## config.mk

```make
export PLATFORM = asap7
export DESIGN_NAME = reset_sequencer
export DESIGN_NICKNAME = d
export VERILOG_FILES = /design/src/rtl/reset_sequencer.sv
export SDC_FILE = /design/constraint.sdc
export NUM_CORES = 1
export LEC_CHECK = 0
export BUFFER_PORTS_ARGS = -buffer_cell BUFx3_ASAP7_75t_R
export CELL_PAD_IN_SITES_DETAIL_PLACEMENT = 0
export CELL_PAD_IN_SITES_GLOBAL_PLACEMENT = 1
export CORE_MARGIN = 2
export CORE_UTILIZATION = 44
export CORNER = WC
export CTS_CLUSTER_SIZE = 20
export DETAILED_ROUTE_END_ITERATION = 12
export GPL_ROUTABILITY_DRIVEN = 0
export GPL_TIMING_DRIVEN = 1
export PLACE_DENSITY = 0.8
export SLEW_MARGIN = 20
export SYNTH_ARGS = -nofsm -noshare
export SYNTH_HDL_FRONTEND = slang
export SYNTH_SLANG_ARGS = --single-unit
```

## constraint.sdc

```tcl
# times in ps, capacitances in fF
create_clock -name clk -period 300 [get_ports clk]
set_clock_uncertainty 20 [all_clocks]
set_input_delay 60 -clock clk [delete_from_list [all_inputs] [get_ports clk]]
set_output_delay 60 -clock clk [all_outputs]
set_load 1 [all_outputs]
```

## src/rtl/reset_sequencer.sv

```systemverilog
// reset_sequencer: releases CHANNELS active-low resets in ascending order,
// each spaced by 2^CNT_SIZE+1 cycles once every reset source is quiet.
// Define RESET_SEQ_SOFT_EN to let soft_rst_req restart the sequence; without
// it the port is present but has no effect.
module reset_sequencer #(
    parameter int unsigned CHANNELS    = 4,
    parameter int unsigned CNT_SIZE    = 4,
    parameter int unsigned SYNC_STAGES = 2
) (
    input  logic                clk,
    input  logic                rst,
    input  logic                ext_rst_n,
    input  logic                soft_rst_req,
    output logic [CHANNELS-1:0] rst_out_n,
    output logic                rst_done,
    output logic                busy
);

    localparam int unsigned ChW = (CHANNELS > 1) ? $clog2(CHANNELS) : 1;
    localparam logic [ChW-1:0] LastCh = ChW'(CHANNELS - 1);
    localparam logic [ChW-1:0] ChOne = ChW'(1);
    localparam logic [CNT_SIZE:0] CntOne = (CNT_SIZE + 1)'(1);

    typedef enum logic [1:0] {
        StAssert,
        StRelease,
        StRun
    } state_e;

    state_e                state_q, state_d;
    logic [CNT_SIZE:0]     cnt_q, cnt_d;
    logic [ChW-1:0]        ch_q, ch_d;
    logic [CHANNELS-1:0]   out_q, out_d;
    logic                  done_q, done_d;
    logic                  busy_q, busy_d;
    logic [SYNC_STAGES-1:0] sync_q;
    logic                  ext_s_n;
    logic                  req;
    logic                  term;

    // Synchronize the external pin; a cleared chain reads as reset asserted.
    always_ff @(posedge clk) begin
        if (rst) begin
            sync_q <= '0;
        end else begin
            sync_q <= {sync_q[SYNC_STAGES-2:0], ext_rst_n};
        end
    end

    assign ext_s_n = sync_q[SYNC_STAGES-1];

`ifdef RESET_SEQ_SOFT_EN
    assign req = !ext_s_n | soft_rst_req;
`else
    logic unused_soft_rst_req;
    assign unused_soft_rst_req = soft_rst_req;
    assign req = !ext_s_n;
`endif

    assign term = cnt_q[CNT_SIZE];

    // State, counter, channel index and registered outputs.
    always_ff @(posedge clk) begin
        if (rst) begin
            state_q <= StAssert;
            cnt_q   <= '0;
            ch_q    <= '0;
            out_q   <= '0;
            done_q  <= 1'b0;
            busy_q  <= 1'b1;
        end else begin
            state_q <= state_d;
            cnt_q   <= cnt_d;
            ch_q    <= ch_d;
            out_q   <= out_d;
            done_q  <= done_d;
            busy_q  <= busy_d;
        end
    end

    // Next state: any request wins, otherwise advance on the terminal count.
    always_comb begin
        state_d = state_q;
        if (req) begin
            state_d = StAssert;
        end else begin
            case (state_q)
                StAssert: begin
                    if (term) begin
                        state_d = (CHANNELS == 1) ? StRun : StRelease;
                    end
                end
                StRelease: begin
                    if (term && (ch_q == LastCh)) begin
                        state_d = StRun;
                    end
                end
                StRun:   state_d = StRun;
                default: state_d = StAssert;
            endcase
        end
    end

    // Next outputs and datapath: ASSERT and RELEASE share the release step
    // because ch is still 0 while asserting.
    always_comb begin
        cnt_d  = cnt_q;
        ch_d   = ch_q;
        out_d  = out_q;
        done_d = done_q;
        if (req) begin
            cnt_d  = '0;
            ch_d   = '0;
            out_d  = '0;
            done_d = 1'b0;
        end else begin
            case (state_q)
                StAssert, StRelease: begin
                    if (term) begin
                        cnt_d = '0;
                        ch_d  = ch_q + ChOne;
                        for (int i = 0; i < int'(CHANNELS); i++) begin
                            if (i == int'(ch_q)) begin
                                out_d[i] = 1'b1;
                            end
                        end
                        if (ch_q == LastCh) begin
                            done_d = 1'b1;
                        end
                    end else begin
                        cnt_d = cnt_q + CntOne;
                    end
                end
                default: begin
                    cnt_d = cnt_q;
                end
            endcase
        end
        busy_d = !done_d;
    end

    assign rst_out_n = out_q;
    assign rst_done  = done_q;
    assign busy      = busy_q;

endmodule

```

; Yosys cells after proc, flatten, opt, wreduce, memory -nomap -nowiden
; Cells that the tools add are included.
[word_totals]
regBits = 17
in_bits = 4
out_inout_bits = 6
word_cells = 41
[op_classes]
addsub = 2
eq_ne = 8
muxes = 8
n_bitwise = 1
n_reduce_logical = 12
[ops]
columns = cell, n
row1 = 3-bit AND reduction, 4
row2 = 2-bit one-hot mux with 3 select lines, 1
row3 = 5-bit by 1-bit adder with 5-bit output (second input constant), 1
row4 = 5-bit 2-to-1 mux, 1
row5 = 2-bit equality test (first input constant), 2
row6 = 2-bit equality test (second input constant), 2
row7 = 2-bit logical NOT, 2
row8 = 1-bit 2-to-1 mux, 4
row9 = 2-bit 2-to-1 mux, 2
row10 = 2-bit inequality test (second input constant), 2
row11 = 2-bit AND reduction, 2
row12 = 2-bit OR reduction, 2
row13 = 2-bit by 1-bit adder with 2-bit output (second input constant), 1
row14 = 1-bit by 2-bit equality test with 1-bit output (first input constant), 1
row15 = 2-bit by 1-bit equality test with 1-bit output (second input constant), 1
row16 = 1-bit logical AND, 1
row17 = 1-bit logical NOT, 1
row18 = 1-bit NOT, 1

; Longest topological paths before layout
; Gate-level depths: netlist of the first run.
[logic_depth]
ltp_word = 6
ltp_mapped = 4
mapped_depth_nobuf = 3

; Worst setup path before layout of the first run
; OpenSTA, ideal clock, no wires.
[synth_path]
kind = register to register
start = reg cnt_q[4]
end = reg busy_q (netlist: busy)
setup_time_ps = 9.3
arrival_time_ps = 243.7
required_ps = 270.7
slack_ps = 26.9
stages_incl_launch_ff = 4
n_path_buf = 0
period_less_slack_ps = 273.1
path_cell_list = DFFHQNx1 OR2x2 OR3x1 AO21x2
[synth_between]
elab_chain_cells = 4
[synth_lines]
columns = element, line_no
row1 = start: declaration, 31  ; logic [CNT_SIZE:0] cnt_q, cnt_d;
row2 = start signal: assignment, 73  ; cnt_q <= cnt_d;
row3 = 1-bit 2-to-1 mux, 119  ; if (term) begin
row4 = 1-bit 2-to-1 mux, 117  ; case (state_q)
row5 = 1-bit 2-to-1 mux, 111  ; if (req) begin
row6 = 1-bit logical NOT, 139  ; busy_d = !done_d;
row7 = end signal: assignment, 77  ; busy_q <= busy_d;
row8 = end: declaration, 35  ; logic busy_q, busy_d;
; Every way passes these cells.
; A chain may end at the register's enable or synchronous reset.

; Worst setup path after layout of the first run
[layout_path]
start = reg done_q (netlist: rst_done)
end = out rst_done
[layout_lines]
columns = element, line_no
row1 = start: declaration, 34  ; logic done_q, done_d;
row2 = start signal: assignment, 76  ; done_q <= done_d;
row3 = end: declaration, 15  ; output logic rst_done,
; No word-level cell between the ends.

==> results of run 1 <==
-- Yosys cell counts --
cell type | number | area, sq um
DFFHQNx1 | 17 | 4.96
OR4x1 | 2 | 0.204
BUFx3 | 1 | 0.0875
NAND2x1 | 2 | 0.175
OR3x1 | 3 | 0.262
OR2x2 | 2 | 0.175
XNOR2x2 | 1 | 0.160
AND2x2 | 3 | 0.262
AND3x1 | 5 | 0.437
INVx2 | 1 | 0.0583
AND4x1 | 4 | 0.408
AO21x2 | 1 | 0.102
OR5x1 | 1 | 0.117
AOI21x1 | 2 | 0.233
INVx1 | 14 | 0.612
OA21x2 | 6 | 0.612
NOR2x1 | 5 | 0.437
AO31x2 | 3 | 0.700
AO21x1 | 2 | 0.175
-- through the flow --
step                      TNS, ps  hold WS (ps)
final                           0          2.51
after global routing        -5.38         0.107
after CTS                       0         0.985
after detailed placement        0          54.5
after global placement          0          52.1
after floorplan                 0          32.8
-- cell families after synthesis --
family | count (synthesis)
and+or+nand+nor | 27
DFF | 17
buffers and inverters | 16
AOI/OAI and AO/OA | 14
xor gates and xnor gates | 1
-- power breakdown --
group	switching [W]	internal [W]
clock	0.0000167	0.0000189
sequential	0.000000213	0.0000527
combinational	0.00000118	0.00000141
-- worst register-to-register path, stage delays in order, from the launching register on --
cell,delay [ps]
DFFHQNx1,94
BUFx2,64
AND4x1,56
OA21x2,32
-- worst max path at each step --
stage | from | end | cells after the start
after floorplan | cnt_q[4] | busy | 3
after global placement | cnt_q[4] | busy | 3
after detailed placement | state_q[1] | cnt_q[4] | 3
after CTS | rst_done | rst_done | 2
after global routing | rst_done | rst_done | 2
final | rst_done | rst_done | 2
-- what timing repair did --
action | CTS | global route
setup buffers | 0 | 0
hold buffers | 2 | 0
endpoints found under the setup margin | 0 | 1
resized for setup | 0 | 0
endpoints found under the hold margin | 2 | 0
-- routing by layer --
layer / up-vias / track usage (%) / share of wire (%)
M7: - / 0 / 0
M6: 0 / 0 / 0
M5: 0 / 0.478 / 0.65
M4: 6 / 2.31 / 9.7
M3: 19 / 5.14 / 49
M2: 334 / 5.28 / 39
M1: 284 / - / -
-- flip-flops by register name (all words and copies together) (netlist names) --
register   count
cnt_q          5
state_q        2
rst_out_n      4
ch_q           2
sync_q         2
busy           1
rst_done       1
-- area by class of cell --
type | count | share of cell area [%]
Clock buffer | 4 | 3.33
Inverter | 15 | 5.28
Multi-Input combinational cell | 42 | 35.1
Sequential cell | 17 | 39.0
Tap cell | 34 | 7.80
Timing Repair Buffer | 15 | 9.52
==> run_results.csv, run 1 <==
group,metric,value,unit
timing,period_minus_slack,292,ps
yosys,syn-mean-instance-area,0.136,sq um
yosys,synth_comb_area_leader,"simple AND/OR/NAND/NOR gates",
clocking,cts_buffer_depth,2,
global_route,first_global_vias,635,
yosys,synth-xor-area-share,1.58,%
global_route,groute.usage.overall,2.70,%
power_and_ir_drop,finalPower,0.0000913,W
worst_setup_path,worstPathMaxFanout,3,
die,start_util,46.7,%
clocking,clock_latency,67,ps
place,portBuffers,8,
finish,syn_to_final_growth,24.9,%
outcome,outcome,"finished, final reports clean",
timing,setup_violations,0,
worst_setup_path,worst-path-buf-inv,2,
yosys,yosysSeqAreaShare,48.7,%
drt,wl_per_cell,1.22,um
clocking,clk_pin_slew_worst_paths,51,ps
yosys,netlist_area,10.2,sq um
timing,relSlewSlack,75.4,%
hold_path,holdPathStages,3,
timing,hold_viol_final,0,
hold_path,hp-class,"input port to flip-flop",
power_and_ir_drop,pwr_density_cell,7180,nW/um^2
worst_setup_path,end_kind,"primary output",
timing,rsz0062_at_grt,"true",
die,fp.dieH,8.81,um
timing,tightest_slew,78.8,ps
drt,wirelength,155,um
drt,via_per_inst,5.06,
power_and_ir_drop,leakagePower,162,nW
global_route,grt_pass1_wl,269,um
clocking,numCtsBuffers,3,
worst_setup_path,cp_cell_sequence,"INVx1 -> BUFx3",
drt,firstDrtPassIters,2,
timing,final_max_slew_viol_count,0,
worst_setup_path,cp.required,220,ps
timing,fin_crit_sh,97.4,%
drt,wl_m4,15,um
finish,final_cells,127,
yosys,synth_compound_area_share,17.9,%
finish,nNetsFinal,98,
timing,setup_slack,7.71,ps
finish,antennaDiodeCount,0,
yosys,ys_ff_latch,17,
finish,post-route-util,58.3,%
yosys,synthAdderAreaFrac,0,%
place,dp_hpwl,118,um
die,fp-row-count,17,
yosys,syn_nets,79,
finish,final_common_cell,"DFFHQNx1",
worst_setup_path,reg2reg_to,"cnt_q[4]",
yosys,synth.distinct_cells,19,
clocking,htreeDepth,1,
die,dieArea,77.6,sq um
finish,final_cell_mix,"DFFHQNx1, INVx1, BUFx2",
die,chipWidth,8.81,um
power_and_ir_drop,ir_worst_vdd,0.00473,V
yosys,synth_warnings,1,
yosys,synth_cells,75,
worst_setup_path,crit_family,"flip-flops",
drt,route.m3.wl,76,um
finish,drive_above_1_share,38.7,%
drt,drt_iter0_markers,7,
worst_setup_path,slowest_stage,"DFFHQNx1",
clocking,root_buffer,"BUFx2",
global_route,grt_max_degree,12,
hold_path,hold_end,"sync_q[1]",
timing,timing.fmax,3.42,GHz
hold_path,min_from,"rst",
worst_setup_path,timing_worst_setup_path_type,"flip-flop to primary output",
finish,seq_area,4.96,sq um
drt,m2_length,61,um
place,place_area,12.1,sq um
clocking,cts.sinks,17,
drt,num_vias,643,
worst_setup_path,startpoint_type,"flip-flop",
finish,design_area,12.7,sq um
worst_setup_path,max_stage_delay,99,ps
finish,nFillCells,126,
worst_setup_path,regToRegSetupSlack,13,ps
flow_run,drv_cap,0,
place,dp_slack,20.6,ps
worst_setup_path,arrival,212,ps
place,dp.cells,121,
worst_setup_path,reg2reg_from,"state_q[1]",
clocking,cts_tree,"done",
yosys,yosys.area_share.simple,24.4,%
finish,multiInputGateArea,4.46,sq um
drt,postRouteAntennaNets,0,
worst_setup_path,reg2reg_depth,3,
die,coreArea,21.8,sq um
die,num_io_pins,10,
global_route,grt_overflow,0,
drt,drc,0,
Note: power is estimated with default switching activity, not from simulation.
==> run 2, diff against run 1 <==
--- a/config.mk
+++ b/config.mk
@@ -15,7 +15,8 @@
 export DETAILED_ROUTE_END_ITERATION = 12
 export GPL_ROUTABILITY_DRIVEN = 0
 export GPL_TIMING_DRIVEN = 1
-export PLACE_DENSITY = 0.8
+export PLACE_DENSITY = 0.87
+export SETUP_SLACK_MARGIN = 10.0
 export SLEW_MARGIN = 20
 export SYNTH_ARGS = -nofsm -noshare
 export SYNTH_HDL_FRONTEND = slang
==> run 2 against run 1 <==
  * Final cell count grew 0.79%
  * Setup slack gained 8.3 ps
  * Flip-flop and latch count is the same
  * Register-to-register slack gained 9.9 ps
==> run_results.csv, run 2 (synthesis gave the netlist of run 1 again) <==
group,metric,value,unit
outcome,outcome,"finished, final reports clean",
finish,final_cells,128,
timing,relSlewSlack,74.5,%
power_and_ir_drop,leakagePower,161,nW
drt,postRouteAntennaNets,0,
worst_setup_path,end_kind,"primary output",
timing,fin_crit_sh,94.7,%
finish,largest_register_ff_count,5,
worst_setup_path,cp.required,220,ps
finish,syn_to_final_growth,24.5,%
worst_setup_path,startpoint_type,"flip-flop",
global_route,grt_pass1_wl,257,um
die,start_util,46.7,%
power_and_ir_drop,ir_worst_vdd,0.00276,V
place,portBuffers,8,
timing,rsz0062_at_grt,"true",
clocking,clock_latency,64,ps
place,dp_hpwl,107,um
finish,final_cell_mix,"DFFHQNx1, INVx1, BUFx2",
die,coreArea,21.8,sq um
flow_run,drv_cap,0,
drt,wl_per_cell,1.10,um
global_route,grt_max_degree,12,
worst_setup_path,arrival,204,ps
clocking,cts_buffer_depth,2,
drt,drc,0,
drt,drt_iter0_markers,37,
clocking,root_buffer,"BUFx2",
clocking,cts.sinks,17,
worst_setup_path,worstPathMaxFanout,2,
clocking,htreeDepth,1,
clocking,clk_pin_slew_worst_paths,44,ps
place,dp.cells,120,
finish,antennaDiodeCount,0,
clocking,cts_tree,"done",
drt,num_vias,636,
hold_path,hp-class,"input port to flip-flop",
finish,top_register,"cnt_q",
timing,tightest_slew,81.6,ps
global_route,groute.usage.overall,2.50,%
finish,drive_above_1_share,39.4,%
die,chipWidth,8.81,um
die,fp.dieH,8.81,um
die,num_io_pins,10,
timing,hold_viol_final,0,
global_route,first_global_vias,608,
die,dieArea,77.6,sq um
power_and_ir_drop,finalPower,0.0000818,W
finish,final_common_cell,"DFFHQNx1",
timing,period_minus_slack,284,ps
worst_setup_path,timing_worst_setup_path_type,"flip-flop to primary output",
drt,firstDrtPassIters,2,
timing,timing.fmax,3.52,GHz
timing,tns,0,ps
power_and_ir_drop,pwr_density_cell,6450,nW/um^2
timing,setup_violations,0,
drt,via_per_inst,4.97,
die,fp-row-count,17,
finish,nNetsFinal,99,
global_route,grt_overflow,0,
clocking,numCtsBuffers,3,
timing,final_max_slew_viol_count,0,
drt,wirelength,141,um
run 2: cell types whose count changed in the layout (fill, tap and decap cells not counted), sizes merged:
cell | before | now
BUF | 19 | 20
run 2: report_power, final:
group / switching (W) / leakage [nW] / internal, W
Combinational: 0.00000114 / 113 / 0.00000141
Clock: 0.0000156 / 3.77 / 0.0000106
Sequential: 0.000000195 / 44.0 / 0.0000527
run 2: cell type report:
type	count	area (sq um)
repair buffers	16	1.30
well taps	34	0.991
fillers	115	9.14
multi-input cells	42	4.46
flip-flops and latches	17	4.96
clock buffers	4	0.292
inverters	15	0.671
run 2: path summary, 6_finish.rpt:
path           startpoint      endpoint  slack [ps]  cells past startpoint
max          rst_out_n[3]  rst_out_n[3]          16                      2
min                   rst     sync_q[1]           7                      3
max reg2reg       ch_q[1]          busy          23                      3
min reg2reg     sync_q[0]     sync_q[1]          51                      1
run 2: critical path, stage by stage (launching register included):
cell	delay [ps]
DFFHQNx1	93
INVx1	20
BUFx3	27
run 2: per-stage QoR:
stage          hold WS (ps)  cell area [sq um]  setup slack, ps  util (%)
4_1_cts                6.10               12.6             14.0      57.7
5_1_grt                1.91               12.7             3.08      58.1
2_1_floorplan          32.8               10.2             26.9         -
3_3_place_gp           51.4               12.1             21.2      55.3
3_5_place_dp           51.8               12.1             21.2      55.3
6_report               6.63               12.7             16.0      58.1
run 2: what timing repair did:
item,in CTS,in global routing
setup buffers,1,1
endpoints found under the setup margin,1,3
hold buffers,2,0
cloned,0,0
hold endpoints to repair,2,0
gates resized for setup,0,1
run 2: per-layer routing:
| layer | vias to the layer above | wire [um] | GRT usage [%] |
|---|---|---|---|
| M1 | 286 | - | - |
| M2 | 323 | 62 | 5.83 |
| M6 | 0 | 0 | 0 |
| M3 | 22 | 61 | 4.31 |
| M4 | 5 | 10 | 0.734 |
| M7 | - | 0 | 0 |
| M5 | 0 | 7 | 1.38 |
